This design was run with modified .lib files in place of the original ASAP7 PDK's. Gate delays, capacitances and power were changed (see the excerpt below), so these are not the results of the original ASAP7. The PDK's .lef, .gds and wire RC files are unchanged.

File: src/rtl/qpsk_pkg.sv
`default_nettype none
// qpsk_pkg: shared constants, output word type and decision helper for the QPSK RX packer.
// Rev 1.0
package qpsk_pkg;

  // Nominal TX amplitudes for a 1 bit and a 0 bit.
  localparam logic [15:0] ONE  = 16'h6665;
  localparam logic [15:0] ZERO = 16'h999B;

  localparam int SYMS_PER_WORD = 16;
  localparam int BITS_PER_SYM  = 2;
  localparam int WORD_W        = SYMS_PER_WORD * BITS_PER_SYM;
  localparam int CNT_W         = 4;
  localparam int NSYM_W        = 5;

  localparam int I_MSB = 31;
  localparam int I_LSB = 16;
  localparam int Q_MSB = 15;
  localparam int Q_LSB = 0;

  typedef struct packed {
    logic [WORD_W-1:0] data;
    logic              last;
    logic [NSYM_W-1:0] nsym;
  } word_t;

  // Non-negative (including exact zero) decides 1 before optional inversion.
  function automatic logic decide(input logic sign, input logic invert);
    return ~sign ^ invert;
  endfunction

endpackage
`default_nettype wire

File: src/rtl/qpsk_slicer.sv
`default_nettype none
// qpsk_slicer: combinational hard decision of one {I,Q} sample into a {bI,bQ} bit pair.
// Rev 1.0
module qpsk_slicer
  import qpsk_pkg::*;
#(
  parameter logic INVERT_I = 1'b0,
  parameter logic INVERT_Q = 1'b0
) (
  input  logic [31:0] i_sample,
  output logic [1:0]  o_bits
);

  // Only the sign bits matter; magnitudes are deliberately dropped.
  logic w_unused_mag;
  assign w_unused_mag = ^{i_sample[I_MSB-1:I_LSB], i_sample[Q_MSB-1:Q_LSB]};

  assign o_bits = {decide(i_sample[I_MSB], INVERT_I),
                   decide(i_sample[Q_MSB], INVERT_Q)};

endmodule
`default_nettype wire

File: src/rtl/qpsk_symbol_packer.sv
`default_nettype none
// qpsk_symbol_packer: sign-slices {I,Q} samples and packs 16 symbols MSB-first per 32-bit word.
// Rev 1.0
module qpsk_symbol_packer
  import qpsk_pkg::*;
#(
  parameter logic INVERT_I = 1'b0,
  parameter logic INVERT_Q = 1'b0
) (
  input  logic              clk,
  input  logic              reset,
  input  logic [31:0]       in_tdata,
  input  logic              in_tlast,
  input  logic              in_tvalid,
  output logic              in_tready,
  output logic [31:0]       out_tdata,
  output logic              out_tlast,
  output logic [NSYM_W-1:0] out_nsym,
  output logic              out_tvalid,
  input  logic              out_tready
);

  logic [1:0]        w_bits;
  logic              w_last_sym;
  logic              w_accept;
  logic              w_complete;
  logic [WORD_W-1:0] w_sr_next;

  logic [CNT_W-1:0]  r_cnt;
  logic [WORD_W-1:0] r_sr;
  word_t             r_out;
  logic              r_out_valid;

  qpsk_slicer #(
    .INVERT_I (INVERT_I),
    .INVERT_Q (INVERT_Q)
  ) u_slicer (
    .i_sample (in_tdata),
    .o_bits   (w_bits)
  );

  assign w_last_sym = (r_cnt == CNT_W'(SYMS_PER_WORD - 1)) || in_tlast;

  // Only a completing beat needs the output register, so only it can stall.
  assign in_tready  = !(r_out_valid && !out_tready && w_last_sym);
  assign w_accept   = in_tvalid && in_tready;
  assign w_complete = w_accept && w_last_sym;

  // Symbols are placed left-aligned so a short word needs no final shift.
  assign w_sr_next = r_sr | ({w_bits, {(WORD_W - BITS_PER_SYM){1'b0}}} >> {r_cnt, 1'b0});

  always_ff @(posedge clk or posedge reset) begin
    if (reset) begin
      r_cnt <= '0;
      r_sr  <= '0;
    end else if (w_accept) begin
      if (w_complete) begin
        r_cnt <= '0;
        r_sr  <= '0;
      end else begin
        r_cnt <= r_cnt + 1'b1;
        r_sr  <= w_sr_next;
      end
    end
  end

  always_ff @(posedge clk or posedge reset) begin
    if (reset) begin
      r_out       <= '0;
      r_out_valid <= 1'b0;
    end else if (w_complete) begin
      r_out.data  <= w_sr_next;
      r_out.last  <= in_tlast;
      r_out.nsym  <= NSYM_W'(r_cnt) + 5'd1;
      r_out_valid <= 1'b1;
    end else if (out_tready) begin
      r_out_valid <= 1'b0;
    end
  end

  assign out_tdata  = r_out.data;
  assign out_tlast  = r_out.last;
  assign out_nsym   = r_out.nsym;
  assign out_tvalid = r_out_valid;

endmodule
`default_nettype wire

File: config.mk
export PLATFORM = asap7
export DESIGN_NAME = qpsk_symbol_packer
export DESIGN_NICKNAME = d
export VERILOG_FILES = /design/src/rtl/qpsk_pkg.sv /design/src/rtl/qpsk_slicer.sv /design/src/rtl/qpsk_symbol_packer.sv
export SDC_FILE = /design/constraint.sdc
export NUM_CORES = 1
export LEC_CHECK = 0
export BUFFER_PORTS_ARGS = -buffer_cell BUFx4_ASAP7_75t_R
export CORE_ASPECT_RATIO = 1.75
export CORE_MARGIN = 0.75
export CORE_UTILIZATION = 57
export CORNER = WC
export CTS_BUF_LIST = BUFx8_ASAP7_75t_R BUFx16f_ASAP7_75t_R
export DETAILED_ROUTE_END_ITERATION = 16
export PLACE_DENSITY = 0.82
export SLEW_MARGIN = 20
export SYNTH_ARGS = -nofsm -noshare
export SYNTH_HDL_FRONTEND = slang
export SYNTH_SLANG_ARGS = --single-unit
export WC_NLDM_LIB_FILES = /design/modified/asap7sc7p5t_AO_RVT_SS_nldm_211120.lib /design/modified/asap7sc7p5t_INVBUF_RVT_SS_nldm_220122.lib /design/modified/asap7sc7p5t_OA_RVT_SS_nldm_211120.lib /design/modified/asap7sc7p5t_SIMPLE_RVT_SS_nldm_211120.lib /design/modified/asap7sc7p5t_SEQ_RVT_SS_nldm_220123.lib
File: constraint.sdc
# times in ps, capacitances in fF
create_clock -name clk -period 2460 [get_ports clk]
set_input_delay 492 -clock clk [delete_from_list [all_inputs] [get_ports clk]]
set_output_delay 492 -clock clk [all_outputs]
set_load 1 [all_outputs]
File: asap7_excerpts/config.mk
# Some lines of asap7/config.mk
# The design's config.mk overrides what is set with ?=.
export DONT_USE_CELLS          = *x1p*_ASAP7* *xp*_ASAP7*
export DONT_USE_CELLS          += SDF* ICG*
export IO_PLACER_H             ?= M4
export IO_PLACER_V             ?= M5
export PLACE_DENSITY ?= 0.60
export MIN_ROUTING_LAYER       ?= M2
export MIN_CLK_ROUTING_LAYER   ?= M4
export MAX_ROUTING_LAYER       ?= M7
File: asap7_excerpts/tech.lef
# Some lines of asap7/lef/asap7_tech_1x_201209.lef
LAYER M1
  TYPE ROUTING ;
  DIRECTION VERTICAL ;
  PITCH 0.036 ;
  WIDTH 0.018 ;
END M1
LAYER M2
  TYPE ROUTING ;
  DIRECTION HORIZONTAL ;
  WIDTH 0.018 ;
  PITCH 0.045 0.036 ;
END M2
LAYER M3
  TYPE ROUTING ;
  DIRECTION VERTICAL ;
  PITCH 0.036 ;
  WIDTH 0.018 ;
END M3
LAYER M4
  TYPE ROUTING ;
  DIRECTION HORIZONTAL ;
  PITCH 0.048 ;
  WIDTH 0.024 ;
END M4
LAYER M5
  TYPE ROUTING ;
  DIRECTION VERTICAL ;
  PITCH 0.048 ;
  WIDTH 0.024 ;
END M5
LAYER M6
  TYPE ROUTING ;
  DIRECTION HORIZONTAL ;
  PITCH 0.064 ;
  WIDTH 0.032 ;
END M6
LAYER M7
  TYPE ROUTING ;
  DIRECTION VERTICAL ;
  PITCH 0.064 ;
  WIDTH 0.032 ;
  TYPE ROUTING ;
  DIRECTION VERTICAL ;
END M7
# Some lines of asap7/lef/asap7sc7p5t_28_R_1x_220121a.lef
SITE asap7sc7p5t
  CLASS CORE ;
  SIZE 0.054 BY 0.270 ;
END asap7sc7p5t
File: asap7_excerpts/setRC.tcl
# Some lines of asap7/setRC.tcl
# Resistance in kohm and capacitance in fF, per um of wire. Final timing uses extracted values instead.
set_layer_rc -layer M2 -resistance 4.62311E-02 -capacitance 1.84542E-01
set_layer_rc -layer M3 -resistance 3.63251E-02 -capacitance 1.53955E-01
set_layer_rc -layer M4 -resistance 2.03083E-02 -capacitance 1.89434E-01
set_layer_rc -layer M5 -resistance 1.93005E-02 -capacitance 1.71593E-01
set_layer_rc -layer M6 -resistance 1.18619E-02 -capacitance 1.76146E-01
set_layer_rc -layer M7 -resistance 1.25311E-02 -capacitance 1.47030E-01
set_wire_rc -signal -resistance 3.23151E-02 -capacitance 1.73323E-01
set_wire_rc -clock -resistance 5.13971E-02 -capacitance 1.44549E-01
File: asap7_excerpts/modified/cells.lib
/* modified .lib (not the original values) */
/* An excerpt, not the whole library; the values are the modified ones that the flow read. Cells:
   for some kinds of gate, the type with the most total area after synthesis of the first run. It
   also covers part of the worst setup path after synthesis of the first run. Some of that path's
   arcs have their delay table, with only the index points near the path's slews and loads. Further
   tables are examples, with their first few index points only. All files have the units and
   conditions of the first. Other cells, attributes and tables are omitted. */
/* /design/modified/asap7sc7p5t_AO_RVT_SS_nldm_211120.lib (modified) */
library (asap7sc7p5t_AO_RVT_SS_nldm_211120) {
  delay_model : table_lookup;
  capacitive_load_unit (1,ff);
  leakage_power_unit : "1pW";
  time_unit : "1ps";
  voltage_unit : "1V";
  nom_voltage : 0.63;
  lu_table_template (delay_template_7x7_x1) {
    variable_1 : input_net_transition;
    variable_2 : total_output_net_capacitance;
  }
  power_lut_template (power_template_7x7_x1) {
    variable_1 : input_transition_time;
    variable_2 : total_output_net_capacitance;
  }
  cell (AOI21x1_ASAP7_75t_R) {
    area : 0.11664;
    leakage_power () {
      value : 2749.33;
    }
    pin (Y) {
      direction : output;
      function : "(!A1 * !B) + (!A2 * !B)";
      max_capacitance : 23.04;
      timing () {
        related_pin : "A1";
        timing_sense : negative_unate;
        timing_type : combinational;
        cell_rise (delay_template_7x7_x1) {
          index_1 ("5, 10");
          index_2 ("0.36, 0.72");
          values ( \
            "12.8876, 15.5179", \
            "14.1597, 16.8092" \
          );
        }
      }
      internal_power () {
        related_pin : "B";
        when : "(!A1 * !A2)";
        rise_power (power_template_7x7_x1) {
          index_1 ("5, 10");
          index_2 ("0.36, 0.72");
          values ( \
            "0.122398, 0.123896", \
            "0.120288, 0.121083" \
          );
        }
      }
    }
    pin (A1) {
      direction : input;
      capacitance : 1.43094;
      rise_capacitance : 1.41893;
      fall_capacitance : 1.43094;
    }
    pin (A2) {
      direction : input;
      capacitance : 1.23064;
      rise_capacitance : 1.23064;
      fall_capacitance : 1.22751;
    }
    pin (B) {
      direction : input;
      capacitance : 1.48223;
      rise_capacitance : 1.48223;
      fall_capacitance : 1.47929;
    }
  }
}
/* /design/modified/asap7sc7p5t_INVBUF_RVT_SS_nldm_220122.lib (modified) */
library (asap7sc7p5t_INVBUF_RVT_SS_nldm_211120) {
  lu_table_template (delay_template_7x7_x1) {
    variable_1 : input_net_transition;
    variable_2 : total_output_net_capacitance;
  }
  cell (BUFx6f_ASAP7_75t_R) {
    area : 0.1458;
    leakage_power () {
      value : 6732.67;
    }
    pin (Y) {
      direction : output;
      function : "A";
      max_capacitance : 184.32;
      timing () {
        related_pin : "A";
        timing_sense : positive_unate;
        timing_type : combinational;
        cell_rise (delay_template_7x7_x1) {
          index_1 ("5, 10");
          index_2 ("2.88, 5.76");
          values ( \
            "29.3629, 34.7795", \
            "32.0826, 37.5914" \
          );
        }
      }
    }
    pin (A) {
      direction : input;
      capacitance : 1.11924;
      rise_capacitance : 1.11924;
      fall_capacitance : 1.11802;
    }
  }
  cell (INVx1_ASAP7_75t_R) {
    area : 0.04374;
    leakage_power () {
      value : 834.446;
    }
    pin (Y) {
      direction : output;
      function : "!A";
      max_capacitance : 46.08;
      timing () {
        related_pin : "A";
        timing_sense : negative_unate;
        timing_type : combinational;
        cell_rise (delay_template_7x7_x1) {
          index_1 ("5, 10");
          index_2 ("2.88, 5.76, 11.52");
          values ( \
            "32.9526, 58.3939, 109.181", \
            "35.4537, 60.8588, 111.626" \
          );
        }
      }
    }
    pin (A) {
      direction : input;
      capacitance : 0.769759;
      rise_capacitance : 0.769759;
      fall_capacitance : 0.768889;
    }
  }
}
/* /design/modified/asap7sc7p5t_OA_RVT_SS_nldm_211120.lib (modified) */
library (asap7sc7p5t_OA_RVT_SS_nldm_211120) {
  lu_table_template (delay_template_7x7_x1) {
    variable_1 : input_net_transition;
    variable_2 : total_output_net_capacitance;
  }
  power_lut_template (power_template_7x7_x1) {
    variable_1 : input_transition_time;
    variable_2 : total_output_net_capacitance;
  }
  cell (OA21x2_ASAP7_75t_R) {
    area : 0.10206;
    leakage_power () {
      value : 4142.83;
    }
    pin (Y) {
      direction : output;
      function : "(A1 * B) + (A2 * B)";
      max_capacitance : 92.16;
      timing () {
        related_pin : "A1";
        timing_sense : positive_unate;
        timing_type : combinational;
        cell_rise (delay_template_7x7_x1) {
          index_1 ("5, 10");
          index_2 ("1.44, 2.88");
          values ( \
            "35.3308, 42.1194", \
            "37.1222, 43.9202" \
          );
        }
      }
      internal_power () {
        related_pin : "B";
        when : "(!A1 * A2)";
        rise_power (power_template_7x7_x1) {
          index_1 ("5, 10");
          index_2 ("1.44, 2.88");
          values ( \
            "0.1115, 0.116398", \
            "0.10994, 0.114665" \
          );
        }
      }
    }
    pin (A1) {
      direction : input;
      capacitance : 0.533525;
      rise_capacitance : 0.528664;
      fall_capacitance : 0.533525;
    }
    pin (A2) {
      direction : input;
      capacitance : 0.564641;
      rise_capacitance : 0.564641;
      fall_capacitance : 0.563831;
    }
    pin (B) {
      direction : input;
      capacitance : 0.552872;
      rise_capacitance : 0.552872;
      fall_capacitance : 0.546569;
    }
  }
}
/* /design/modified/asap7sc7p5t_SIMPLE_RVT_SS_nldm_211120.lib (modified) */
library (asap7sc7p5t_SIMPLE_RVT_SS_nldm_211120) {
  lu_table_template (delay_template_7x7_x1) {
    variable_1 : input_net_transition;
    variable_2 : total_output_net_capacitance;
  }
  cell (AND3x1_ASAP7_75t_R) {
    area : 0.08748;
    leakage_power () {
      value : 1417.33;
    }
    pin (Y) {
      direction : output;
      function : "(A * B * C)";
      max_capacitance : 46.08;
      timing () {
        related_pin : "A";
        timing_sense : positive_unate;
        timing_type : combinational;
        cell_rise (delay_template_7x7_x1) {
          index_1 ("5, 10");
          index_2 ("0.72, 1.44, 2.88");
          values ( \
            "41.101, 48.5779, 61.5492", \
            "42.6524, 50.0852, 63.0936" \
          );
        }
      }
    }
    pin (A) {
      direction : input;
      capacitance : 0.784595;
      rise_capacitance : 0.782276;
      fall_capacitance : 0.784595;
    }
    pin (B) {
      direction : input;
      capacitance : 0.73092;
      rise_capacitance : 0.73092;
      fall_capacitance : 0.717837;
    }
    pin (C) {
      direction : input;
      capacitance : 0.72979;
      rise_capacitance : 0.72979;
      fall_capacitance : 0.714179;
    }
  }
  cell (NAND2x1_ASAP7_75t_R) {
    area : 0.08748;
    leakage_power () {
      value : 1070.89;
    }
    pin (Y) {
      direction : output;
      function : "(!A) + (!B)";
      max_capacitance : 46.08;
      timing () {
        related_pin : "A";
        timing_sense : negative_unate;
        timing_type : combinational;
        cell_rise (delay_template_7x7_x1) {
          index_1 ("20, 40");
          index_2 ("0.72, 1.44");
          values ( \
            "17.4771, 21.6039", \
            "23.2607, 27.9869" \
          );
        }
        cell_fall (delay_template_7x7_x1) {
          index_1 ("80, 160");
          index_2 ("1.44, 2.88");
          values ( \
            "24.7215, 32.4057", \
            "31.5083, 41.8951" \
          );
        }
      }
    }
    pin (A) {
      direction : input;
      capacitance : 0.887903;
      rise_capacitance : 0.887903;
      fall_capacitance : 0.856723;
    }
    pin (B) {
      direction : input;
      capacitance : 0.887466;
      rise_capacitance : 0.887378;
      fall_capacitance : 0.887466;
    }
  }
  cell (NOR2x2_ASAP7_75t_R) {
    area : 0.1458;
    leakage_power () {
      value : 2326.35;
    }
    pin (Y) {
      direction : output;
      function : "(!A * !B)";
      max_capacitance : 92.16;
      timing () {
        related_pin : "A";
        timing_sense : negative_unate;
        timing_type : combinational;
        cell_rise (delay_template_7x7_x1) {
          index_1 ("5, 10");
          index_2 ("1.44, 2.88, 5.76");
          values ( \
            "11.7406, 15.7126, 23.555", \
            "13.1055, 17.1051, 24.9768" \
          );
        }
      }
    }
    pin (A) {
      direction : input;
      capacitance : 2.66089;
      rise_capacitance : 2.58505;
      fall_capacitance : 2.66089;
    }
    pin (B) {
      direction : input;
      capacitance : 2.83301;
      rise_capacitance : 2.83301;
      fall_capacitance : 2.82931;
    }
  }
  cell (OR3x1_ASAP7_75t_R) {
    area : 0.08748;
    leakage_power () {
      value : 1225.77;
    }
    pin (Y) {
      direction : output;
      function : "(A) + (B) + (C)";
      max_capacitance : 46.08;
      timing () {
        related_pin : "A";
        timing_sense : positive_unate;
        timing_type : combinational;
        cell_rise (delay_template_7x7_x1) {
          index_1 ("5, 10");
          index_2 ("0.72, 1.44");
          values ( \
            "29.4537, 36.9154", \
            "32.1239, 39.6223" \
          );
        }
      }
    }
    pin (A) {
      direction : input;
      capacitance : 0.549179;
      rise_capacitance : 0.549179;
      fall_capacitance : 0.548439;
    }
    pin (B) {
      direction : input;
      capacitance : 0.510903;
      rise_capacitance : 0.504309;
      fall_capacitance : 0.510903;
    }
    pin (C) {
      direction : input;
      capacitance : 0.511424;
      rise_capacitance : 0.50249;
      fall_capacitance : 0.511424;
    }
  }
  cell (TIEHIx1_ASAP7_75t_R) {
    area : 0.04374;
    leakage_power () {
      value : 1.33165;
    }
    pin (H) {
      direction : output;
      function : "1";
    }
  }
  cell (XOR2x2_ASAP7_75t_R) {
    area : 0.16038;
    leakage_power () {
      value : 2962.38;
    }
    pin (Y) {
      direction : output;
      function : "(A * !B) + (!A * B)";
      max_capacitance : 92.16;
      timing () {
        related_pin : "A";
        timing_sense : positive_unate;
        timing_type : combinational;
        when : "!B";
        cell_rise (delay_template_7x7_x1) {
          index_1 ("5, 10");
          index_2 ("1.44, 2.88, 5.76");
          values ( \
            "29.8049, 35.3138, 44.8057", \
            "31.1191, 36.6163, 46.1015" \
          );
        }
      }
    }
    pin (A) {
      direction : input;
      capacitance : 1.04212;
      rise_capacitance : 0.963714;
      fall_capacitance : 1.04212;
    }
    pin (B) {
      direction : input;
      capacitance : 1.10842;
      rise_capacitance : 1.10842;
      fall_capacitance : 1.09858;
    }
  }
}
/* /design/modified/asap7sc7p5t_SEQ_RVT_SS_nldm_220123.lib (modified) */
library (asap7sc7p5t_SEQ_RVT_SS_nldm_220123) {
  lu_table_template (delay_template_7x7) {
    variable_1 : input_net_transition;
    variable_2 : total_output_net_capacitance;
  }
  power_lut_template (passive_power_template_7x1) {
    variable_1 : input_transition_time;
  }
  cell (DFFASRHQNx1_ASAP7_75t_R) {
    area : 0.37908;
    leakage_power () {
      value : 3523.86;
    }
    pin (QN) {
      direction : output;
      function : "IQN";
      max_capacitance : 46.08;
      timing () {
        related_pin : "CLK";
        timing_sense : non_unate;
        timing_type : rising_edge;
        cell_rise (delay_template_7x7) {
          index_1 ("5, 10, 20");
          index_2 ("0.72, 1.44, 2.88");
          values ( \
            "71.6405, 79.3648, 92.1732", \
            "73.3904, 81.1287, 93.9333", \
            "76.9228, 84.6685, 97.4748" \
          );
        }
      }
    }
    pin (CLK) {
      direction : input;
      capacitance : 0.585876;
      rise_capacitance : 0.585876;
      fall_capacitance : 0.585085;
      internal_power () {
        when : "(!D * !RESETN * !SETN * !QN)";
        rise_power (passive_power_template_7x1) {
          index_1 ("5, 10, 20");
          values ( \
            "0.18255, 0.181199, 0.179057" \
          );
        }
      }
    }
    pin (D) {
      direction : input;
      capacitance : 0.712545;
      rise_capacitance : 0.712545;
      fall_capacitance : 0.704286;
    }
    pin (RESETN) {
      direction : input;
      capacitance : 0.950434;
      rise_capacitance : 0.950434;
      fall_capacitance : 0.946439;
    }
    pin (SETN) {
      direction : input;
      capacitance : 1.38565;
      rise_capacitance : 1.38565;
      fall_capacitance : 1.38497;
    }
    ff (IQN,IQNN) {
      clear : "!SETN";
      clocked_on : "CLK";
      next_state : "!D";
      preset : "!RESETN";
    }
  }
}
The following results are with the modified .lib, not the original.
* Use of the excerpt's cells after synthesis of the first run
** Cells by type
- DFFASRHQNx1 :: count 75, area of all instances 28.431 µm²
- OA21x2 :: count 36, area of all instances 3.674 µm²
- AOI21x1 :: count 31, area of all instances 3.616 µm²
- NOR2x2 :: count 20, area of all instances 2.916 µm²
- INVx1 :: count 46, area of all instances 2.012 µm²
- BUFx6f :: count 9, area of all instances 1.312 µm²
- OR3x1 :: count 10, area of all instances 0.875 µm²
- NAND2x1 :: count 8, area of all instances 0.700 µm²
- AND3x1 :: count 4, area of all instances 0.350 µm²
- XOR2x2 :: count 1, area of all instances 0.160 µm²
- TIEHIx1 :: count 1, area of all instances 0.044 µm²
- other types (17) :: count 84, area of all instances 9.244 µm²
- all cells :: count 325, area of all instances 53.334 µm²

* Cell delays on the worst setup path before layout of the first run
OpenSTA, ideal clock, no wires.
** Launch
- Kind :: input to output
- Input arrival :: 492.0 ps
** Arcs
- INVx1 :: pins A to Y, edge in and out fall to rise, slew at the input 0.0 ps, load capacitance 5.52 fF, arc delay 53.8 ps, arrival at the output 545.8 ps
- NAND2x1 :: pins A to Y, edge in and out rise to fall, slew at the input 112.7 ps, load capacitance 1.59 fF, arc delay 28.4 ps, arrival at the output 574.3 ps
- NAND2x1 :: pins A to Y, edge in and out fall to rise, slew at the input 29.2 ps, load capacitance 1.00 fF, arc delay 21.9 ps, arrival at the output 596.1 ps
** End of the path
- Data arrival time :: 596.1 ps
- Required time :: 1968.0 ps
- Setup slack :: 1371.9 ps

The following results are with the modified .lib, not the original.
==> results of run 1 <==
[how the worst max path moves through the flow]
| stage | startpoint | end | depth (start not counted) |
|---|---|---|---|
| 3_5_place_dp | in_tlast | out_tdata[31] | 7 |
| 4_1_cts | in_tlast | in_tready | 5 |
| 5_1_grt | in_tlast | in_tready | 5 |
| 6_report | in_tlast | in_tready | 5 |
| 3_3_place_gp | in_tlast | out_tdata[31] | 7 |
| 2_1_floorplan | reset | out_nsym[0] | 1 |
[state kept, by name (all words and copies together), names as in the netlist]
name,cells
out_tdata,32
r_sr,32
out_nsym,5
r_cnt,4
out_tlast,1
out_tvalid,1
[cells by family after synthesis]
kind of cell,share of synthesized area [%]
AO/OA/AOI/OAI,23.6
XOR/XNOR,0.301
buffers and inverters,8.86
flip-flops,53.3
other,0.0820
AND/OR/NAND/NOR,13.9
[power groups by stage]
stage / clock network, mW / registers [mW] / logic (mW)
3_5_place_dp: 0 / 0.0269 / 0.0177
6_report: 0.0177 / 0.0264 / 0.0180
5_1_grt: 0.0189 / 0.0267 / 0.0190
2_1_floorplan: 0 / 0.0260 / 0.0143
4_1_cts: 0.0179 / 0.0264 / 0.0178
3_3_place_gp: 0 / 0.0268 / 0.0175
[through the flow]
step                      utilization, %  hold slack [ps]  total power [mW]
after global placement              66.7             88.4            0.0443
after CTS                           68.8             88.8            0.0621
after detailed placement            66.7             89.2            0.0447
after floorplan                        -             86.0            0.0403
after global routing                69.9             91.1            0.0645
final                               69.9             87.7            0.0620
[cell type report]
class                   instances  area share, %
multi-input cells             184           31.2
flip-flops and latches         75           44.0
well taps                      94           4.24
clock inverters                 7          0.587
inverters                      46           3.16
repair buffers                 54           9.32
clock buffers                   9           2.44
tie cells                      75           5.08
[placed cells by master (no fill, tap or decap), types with 4 or more instances in the layout]
master,Yosys,layout
AND3x1,4,4
AO21x1,8,7
AOI21x1,31,31
BUFx4,0,46
BUFx8,0,9
DFFASRHQNx1,75,75
INVx1,46,48
NAND2x1,8,8
NOR2x1,15,15
NOR2x2,20,20
OA211x2,31,31
OA21x2,36,36
OAI21x1,5,5
OR2x2,4,4
OR3x1,10,10
TIEHIx1,1,75
[per-layer routing]
layer / track usage (%) / up-vias / share of wire (%) / wire length, um
M1: - / 1255 / - / -
M2: 18.1 / 1954 / 31 / 280
M3: 20.5 / 203 / 56 / 498
M4: 3.00 / 30 / 9.7 / 87
M5: 3.43 / 0 / 3.1 / 28
M6: 0 / 0 / 0 / 0
M7: 0 / - / 0 / 0
==> results.sh, run 1 <==
export IMPL_die_h_um=14.3
export IMPL_setup_violations=0
export IMPL_diodes=0
export IMPL_tightest_slew_ps=235
export IMPL_required_ps=1968
export IMPL_max_vdd_ir_drop_mv=0.253
export IMPL_htree_levels=3
export IMPL_post_drt_via_cell_ratio=6.33
export IMPL_power_share_clock_pct=28.6
export IMPL_leakage_nw=746
export IMPL_root_buffer="BUFx8"
export IMPL_grt_pass1_vias=3126
export IMPL_worstHoldStart="out_tdata[28]"
export IMPL_final_nets=482
export IMPL_worst_r2r_cell_count=6
export IMPL_first_pass_iters=3
export IMPL_power_density_nw_per_um2=960
export IMPL_syn_inst=325
export IMPL_num_rows=47
export IMPL_cts_made_buffers=9
export IMPL_multiInputGateArea_sq_um=20.1
export IMPL_crit_path_start_kind="primary input"
export IMPL_path_clk_slew_ps=36
export IMPL_drt_iter0_markers=31
export IMPL_fin_area_sq_um=64.6
export IMPL_cts_tree="built"
export IMPL_switching_power_mw=0.0260
export IMPL_cts_hold_fix_buffers=0
export IMPL_drive_gt1_share_pct=36.2
export IMPL_cts_sinks=75
export IMPL_drc=0
export IMPL_fill_cells=487
export IMPL_drv_cap=0
export IMPL_cp_slowest_cell="INVx1"
export IMPL_dp_final_hpwl_um=659
export IMPL_synth_most_common_cell="DFFASRHQNx1"
export IMPL_tns_ps=0
export IMPL_ys_ff_latch=75
export IMPL_slew_headroom_pct=26.7
export IMPL_synth_top_area_share_pct=53.3
export IMPL_fin_skew_ps=6.61
export IMPL_placed_area_sq_um=61.7
export IMPL_grt_pass1_wl_mm=1.47
export IMPL_vias=3442
export IMPL_postLayoutSetupSlackWorst_ps=1209
export IMPL_critPathArrivalTime_ps=759
export IMPL_grt_max_degree=50
export IMPL_yosysTopAreaCell="DFFASRHQNx1"
export IMPL_seq_area_sq_um=28.4
export IMPL_rrSetupSlack_ps=1514
export IMPL_cp_num_buf_inv=3
export IMPL_place_ws_ps=1169
export IMPL_syn_to_final_growth_pct=21.2
export IMPL_fin_crit_ps=1251
export IMPL_place_inst=524
export IMPL_maxSlewViolCount=0
export IMPL_port_buffers=46
export IMPL_min_to="out_tdata[28]"
export IMPL_internal_power_mw=0.0352
export IMPL_crit_path_end_kind="output port"
export IMPL_power_share_combinational_pct=29.0
export IMPL_drt_total_wl_um=894
export IMPL_final_cells=544
export IMPL_cts_setup_buffers=0
export IMPL_sw_frac_of_total_pct=42.0
export IMPL_final_hold_viol_count=0
export IMPL_seqPwrFrac_pct=42.5
export IMPL_worstReg2RegEnd="out_tdata[5]"
export IMPL_synth_top_flop_cell="DFFASRHQNx1"
export IMPL_synthArstFlopShare_pct=100
export IMPL_yosys_top_cells_area="DFFASRHQNx1, OA21x2, AOI21x1, OA211x2, NOR2x2"
export IMPL_cts_resized=0
export IMPL_die_width_um=8.81
export IMPL_timing_final_crit_share_pct=50.8
export IMPL_place_gp_congestion=0.548
export IMPL_ant_nets=0
export IMPL_grt_ovfl_total=0
export IMPL_max_freq_mhz=800
export IMPL_rsz0062_at_grt="no"
export IMPL_coreArea_sq_um=92.5
export IMPL_yosys_warnings=1
export IMPL_min_path_cells=1
export IMPL_synthTopCellsByCount="DFFASRHQNx1, INVx1, OA21x2"
export IMPL_crit_fanout=11
export IMPL_postSynthAreaPerCell_sq_um=0.164
export IMPL_status="complete, no violations"
export IMPL_hp_class="flip-flop to flip-flop"
export IMPL_synth_seq_area_share_pct=53.3
export IMPL_grtUsageTotal_pct=9.26
export IMPL_die_area_sq_um=126
export IMPL_path_class="primary input to output port"
export IMPL_critPathMaxStageDelay_ps=87
export IMPL_pin_count=77
export IMPL_avgRoutedWirePerCell_um=1.64
export IMPL_crit_reg2reg_launch="r_cnt[0]"
export IMPL_crit_family="buffers and inverters"
export IMPL_synth_area_sq_um=53.3
export IMPL_clock_latency_ps=115
export IMPL_ys_types=28
export IMPL_cts_buffer_depth=2
export IMPL_initial_core_util_pct=57.7
export IMPL_path_cells="BUFx4 -> INVx1 -> NAND2x1 -> NAND2x1 -> BUFx4"
(Power assumes the default switching activity.)
==> run 2: changes to the inputs <==
--- a/config.mk
+++ b/config.mk
@@ -8,11 +8,11 @@
 export BUFFER_PORTS_ARGS = -buffer_cell BUFx4_ASAP7_75t_R
 export CORE_ASPECT_RATIO = 1.75
 export CORE_MARGIN = 0.75
-export CORE_UTILIZATION = 57
+export CORE_UTILIZATION = 56
 export CORNER = WC
 export CTS_BUF_LIST = BUFx8_ASAP7_75t_R BUFx16f_ASAP7_75t_R
 export DETAILED_ROUTE_END_ITERATION = 16
-export PLACE_DENSITY = 0.82
+export PLACE_DENSITY = 0.81
 export SLEW_MARGIN = 20
 export SYNTH_ARGS = -nofsm -noshare
 export SYNTH_HDL_FRONTEND = slang
==> constraint.sdc (replaced) <==
# times in ps, capacitances in fF
create_clock -name clk -period 1180 [get_ports clk]
set_input_delay 236 -clock clk [delete_from_list [all_inputs] [get_ports clk]]
set_output_delay 236 -clock clk [all_outputs]
set_load 1 [all_outputs]
The following results are with the modified .lib, not the original.
==> results.sh, run 2 (synthesized netlist as in run 1, its figures left out) <==
export IMPL_status="complete, no violations"
export IMPL_slew_headroom_pct=23.2
export IMPL_hp_class="flip-flop to flip-flop"
export IMPL_syn_to_final_growth_pct=19.6
export IMPL_grtUsageTotal_pct=9.49
export IMPL_fin_crit_ps=817
export IMPL_drv_cap=0
export IMPL_grt_pass1_wl_mm=1.53
export IMPL_pin_count=77
export IMPL_avgRoutedWirePerCell_um=1.68
export IMPL_place_inst=526
export IMPL_maxSlewViolCount=0
export IMPL_cts_buffer_depth=2
export IMPL_tightest_slew_ps=246
export IMPL_cts_made_buffers=9
export IMPL_final_hold_viol_count=0
export IMPL_first_pass_iters=2
export IMPL_place_gp_congestion=0.527
export IMPL_coreArea_sq_um=93.2
export IMPL_final_nets=480
export IMPL_fill_cells=524
export IMPL_ant_nets=0
export IMPL_critPathArrivalTime_ps=581
export IMPL_route_m4_wl_um=61
export IMPL_crit_fanout=10
export IMPL_cp_slowest_cell="OR4x1"
export IMPL_cts_hold_fix_buffers=0
export IMPL_drt_total_wl_um=907
export IMPL_crit_path_end_kind="output port"
export IMPL_total_power_mw=0.128
export IMPL_drt_iter0_markers=38
export IMPL_num_rows=47
export IMPL_cp_num_buf_inv=1
export IMPL_cts_resized=0
export IMPL_grt_pass1_vias=3216
export IMPL_cts_sinks=75
export IMPL_cpMostUsedCell="NAND2x1"
export IMPL_post_drt_via_cell_ratio=6.15
export IMPL_tns_ps=0
export IMPL_routed_wl_m3_um=534
export IMPL_path_clk_slew_ps=36
export IMPL_drive_gt1_share_pct=36.2
export IMPL_dp_final_hpwl_um=668
export IMPL_leakage_nw=724
export IMPL_path_cells="OR4x1 -> NAND2x1 -> NAND2x1 -> BUFx4"
export IMPL_setup_violations=0
export IMPL_path_class="flip-flop to output port"
export IMPL_drt_m2_wl_um=278
export IMPL_grt_max_degree=40
export IMPL_die_h_um=14.4
export IMPL_power_density_nw_per_um2=2010
export IMPL_initial_core_util_pct=57.2
export IMPL_diodes=0
export IMPL_max_vdd_ir_drop_mv=0.651
export IMPL_whs_ps=87.5
export IMPL_die_width_um=8.88
export IMPL_mostFrequentLayoutCells="DFFASRHQNx1, TIEHIx1, BUFx4"
export IMPL_vias=3328
export IMPL_port_buffers=46
export IMPL_cts_tree="built"
export IMPL_die_area_sq_um=128
export IMPL_critPathMaxStageDelay_ps=193
export IMPL_cts_setup_buffers=0
export IMPL_clock_latency_ps=116
export IMPL_required_ps=944
export IMPL_root_buffer="BUFx8"
export IMPL_drc=0
export IMPL_crit_family="simple AND/OR/NAND/NOR gates"
export IMPL_timing_final_crit_share_pct=69.2
export IMPL_final_cells=541
export IMPL_htree_levels=3
export IMPL_rsz0062_at_grt="no"
export IMPL_crit_path_start_kind="flip-flop"
export IMPL_grt_ovfl_total=0
export IMPL_max_freq_mhz=1220
export IMPL_fin_skew_ps=7.24
==> run 2: cell count changes in the layout (fill, tap and decap cells not counted), moves of 2 or more <==
cell,delta
INVx2,+2
BUFx10,-2
BUFx5,-2
BUFx12f,-2
INVx1,-2
BUFx2,+3
==> run 2: cell type report <==
type / instances / area (sq um) / area share [%]
flip-flops and latches: 75 / 28.4 / 44.6
tie cells: 75 / 3.28 / 5.14
clock inverters: 6 / 0.335 / 0.526
well taps: 94 / 2.74 / 4.30
clock buffers: 9 / 1.57 / 2.47
multi-input cells: 184 / 20.1 / 31.6
inverters: 46 / 2.04 / 3.20
repair buffers: 52 / 5.23 / 8.21
==> run 2: final timing paths <==
check	to	slack, ps	depth (start not counted)	start
max in group asynchronous	r_sr[30]	703	3	reset
hold reg to reg	out_tdata[24]	88	1	out_tdata[24]
setup / recovery	in_tready	363	4	r_cnt[0]
setup reg to reg	out_tdata[21]	440	4	r_cnt[0]
hold / removal	out_tdata[24]	88	1	out_tdata[24]
min in group asynchronous	out_tdata[9]	211	2	reset
==> run 2: report_power, final <==
group / switching [mW] / internal, mW
combinational: 0.0221 / 0.0138
clock: 0.0241 / 0.0124
sequential: 0.00802 / 0.0468
==> run 2: per-layer routing <==
metal / global-route usage (%) / up-vias / share of wire [%]
M5: 3.76 / 0 / 3.6
M1: - / 1250 / -
M6: 0 / 0 / 0
M7: 0 / - / 0
M2: 18.0 / 1863 / 31
M3: 21.7 / 179 / 59
M4: 2.42 / 36 / 6.7
==> run 2: stage by stage <==
stage / utilization [%] / instance area, sq um / worst slack (ps)
2_1_floorplan: - / 56.6 / 278
3_5_place_dp: 66.4 / 61.9 / 383
6_report: 68.4 / 63.8 / 363
5_1_grt: 68.4 / 63.8 / 344
3_3_place_gp: 66.4 / 61.9 / 391
4_1_cts: 68.4 / 63.8 / 364
==> run 3: changes to the inputs <==
--- a/config.mk
+++ b/config.mk
@@ -5,14 +5,15 @@
 export SDC_FILE = /design/constraint.sdc
 export NUM_CORES = 1
 export LEC_CHECK = 0
+export ABC_AREA = 1
 export BUFFER_PORTS_ARGS = -buffer_cell BUFx4_ASAP7_75t_R
 export CORE_ASPECT_RATIO = 1.75
 export CORE_MARGIN = 0.75
-export CORE_UTILIZATION = 56
+export CORE_UTILIZATION = 52
 export CORNER = WC
 export CTS_BUF_LIST = BUFx8_ASAP7_75t_R BUFx16f_ASAP7_75t_R
 export DETAILED_ROUTE_END_ITERATION = 16
-export PLACE_DENSITY = 0.81
+export PLACE_DENSITY = 0.78
 export SLEW_MARGIN = 20
 export SYNTH_ARGS = -nofsm -noshare
 export SYNTH_HDL_FRONTEND = slang
==> constraint.sdc (replaced) <==
# times in ps, capacitances in fF
create_clock -name clk -period 660 [get_ports clk]
set_input_delay 132 -clock clk [delete_from_list [all_inputs] [get_ports clk]]
set_output_delay 132 -clock clk [all_outputs]
set_load 1 [all_outputs]
The following results are with the modified .lib, not the original.
==> results.sh, run 3 <==
export IMPL_status="complete, no violations"
export IMPL_grt_ovfl_total=0
export IMPL_multiInputGateArea_sq_um=27.1
export IMPL_seq_area_sq_um=28.4
export IMPL_die_area_sq_um=156
export IMPL_port_buffers=46
export IMPL_die_h_um=16.0
export IMPL_max_freq_mhz=1610
export IMPL_die_width_um=9.77
export IMPL_syn_inst=471
export IMPL_drc=0
export IMPL_synth_most_common_cell="NAND2x1"
export IMPL_pin_count=77
export IMPL_root_buffer="BUFx8"
export IMPL_fill_cells=684
export IMPL_avgRoutedWirePerCell_um=1.51
export IMPL_diodes=0
export IMPL_rsz0062_at_grt="no"
export IMPL_crit_fanout=14
export IMPL_ys_types=20
export IMPL_tns_ps=0
export IMPL_synth_area_sq_um=62.2
export IMPL_drt_total_wl_mm=1.06
export IMPL_synthArstFlopShare_pct=100
export IMPL_slew_headroom_pct=24.6
export IMPL_yosys_top_cells_area="DFFASRHQNx1, NAND2x1, OAI21x1, INVx1, AOI21x1"
export IMPL_grtUsageTotal_pct=8.82
export IMPL_total_power_mw=0.250
export IMPL_mostFrequentLayoutCells="NAND2x1, INVx1, DFFASRHQNx1, TIEHIx1, BUFx4"
export IMPL_final_hold_viol_count=0
export IMPL_critPathArrivalTime_ps=491
export IMPL_leakage_nw=913
export IMPL_synthSimpleGateAreaFrac_pct=28.0
export IMPL_ys_ff_latch=75
export IMPL_path_class="flip-flop to output port"
export IMPL_synth_top_area_share_pct=45.7
export IMPL_synth_compound_area_share_pct=14.8
export IMPL_tightest_slew_ps=241
export IMPL_cts_hold_fix_buffers=0
export IMPL_crit_path_start_kind="flip-flop"
export IMPL_vias=3974
export IMPL_synth_xor_area_share_pct=0.774
export IMPL_final_nets=630
export IMPL_worstHoldStart="in_tdata[15]"
export IMPL_ant_nets=0
export IMPL_crit_path_end_kind="output port"
export IMPL_dp_final_hpwl_um=771
export IMPL_crit_reg2reg_launch="r_cnt[3]"
export IMPL_synth_seq_area_share_pct=45.7
export IMPL_drive_gt1_share_pct=14.0
export IMPL_grt_pass1_vias=4013
export IMPL_path_clk_slew_ps=36
export IMPL_post_drt_via_cell_ratio=5.64
export IMPL_drt_iter0_markers=43
export IMPL_max_vdd_ir_drop_mv=1.24
export IMPL_num_rows=53
export IMPL_htree_levels=3
export IMPL_syn_to_final_growth_pct=19.5
export IMPL_yosys_warnings=1
export IMPL_final_common_cell="NAND2x1"
export IMPL_initial_core_util_pct=52.9
export IMPL_fin_crit_ps=623
export IMPL_final_util_pct=63.3
export IMPL_cts_sinks=75
export IMPL_cts_buffer_depth=2
export IMPL_timing_final_crit_share_pct=94.4
export IMPL_crit_path_start="r_cnt[1]"
export IMPL_cts_tree="built"
export IMPL_drv_cap=0
export IMPL_synth_fa_ha_area_share_pct=0
export IMPL_required_ps=528
export IMPL_hp_class="primary input to flip-flop"
export IMPL_yosysTopAreaCell="DFFASRHQNx1"
export IMPL_cts_made_buffers=9
export IMPL_synth_top_flop_cell="DFFASRHQNx1"
export IMPL_maxSlewViolCount=0
export IMPL_synthTopCellsByCount="NAND2x1, INVx1, DFFASRHQNx1"
export IMPL_power_density_nw_per_um2=3360
export IMPL_grt_pass1_wl_mm=1.81
export IMPL_setup_violations=0
export IMPL_postSynthAreaPerCell_sq_um=0.132
export IMPL_synth_comb_area_leader="simple AND/OR/NAND/NOR gates"
export IMPL_clock_latency_ps=115
export IMPL_fin_skew_ps=7.05
export IMPL_coreArea_sq_um=117
export IMPL_first_pass_iters=3
export IMPL_grt_max_degree=45
export IMPL_place_gp_congestion=0.563
-- run 3: critical path, stage by stage, from the launching register on --
cell	delay [ps]
DFFASRHQNx1	107
NOR2x2	38
NAND2x2	36
NAND2x2	28
NAND2x2	68
BUFx4	97
-- run 3: area by class of cell --
cell class,count,area share (%)
Sequential cell,75,38.3
Multi-Input combinational cell,277,36.5
Timing Repair Buffer,61,8.42
Inverter,94,5.67
Tie cell,75,4.42
Tap cell,106,4.16
Clock buffer,9,2.12
Clock inverter,7,0.471
-- run 3: what timing repair did --
action                     in CTS  in global routing
setup buffers                   2                  2
gates cloned                    0                  0
gates resized for setup         0                  0
setup endpoints to repair       1                  1
-- run 3: path summary, 6_finish.rpt --
check                      slack [ps]             to  cells after the start
hold / removal                     96        r_sr[0]                      4
setup reg to reg                   90  out_tdata[23]                      5
min in group asynchronous          98  out_tdata[28]                      2
setup / recovery                   37      in_tready                      5
max in group asynchronous         339    out_nsym[1]                      3
hold reg to reg                   108  out_tdata[15]                      3
-- run 3: through the flow --
step	hold WS, ps	worst slack [ps]	std cells	cell area (sq um)
floorplan	110	188	545	65.4
global placement	108	94.6	684	72.1
detailed placement	108	94.6	684	72.1
CTS	93.7	12.8	702	74.2
global route	92.4	20.5	704	74.3
finish	95.7	37.1	704	74.3
-- run 3: cells by family (layout without fill, tap and decap cells) --
kind of cell	Yosys count	after routing
other	1	75
and+or+nand+nor	194	194
AOI/OAI and AO/OA	80	80
xor gates and xnor gates	3	3
buffers and inverters	118	171
DFF	75	75
-- run 3: metal layers --
| metal | wire (um) | up-vias | part of all wire [%] | global-route usage [%] |
|---|---|---|---|---|
| M7 | 0 | - | 0 | 0 |
| M4 | 62 | 37 | 5.8 | 1.95 |
| M6 | 0 | 0 | 0 | 0 |
| M1 | - | 1546 | - | - |
| M2 | 384 | 2235 | 36 | 18.4 |
| M5 | 28 | 0 | 2.6 | 2.80 |
| M3 | 587 | 156 | 55 | 19.6 |
-- run 3: power breakdown --
| part | internal, mW | leakage [nW] | switching [mW] | total, mW |
|---|---|---|---|---|
| sequential | 0.0735 | 125 | 0.00749 | 0.0812 |
| combinational | 0.0316 | 749 | 0.0699 | 0.102 |
| clock | 0.0222 | 39.5 | 0.0440 | 0.0663 |
| total | 0.127 | 913 | 0.121 | 0.250 |
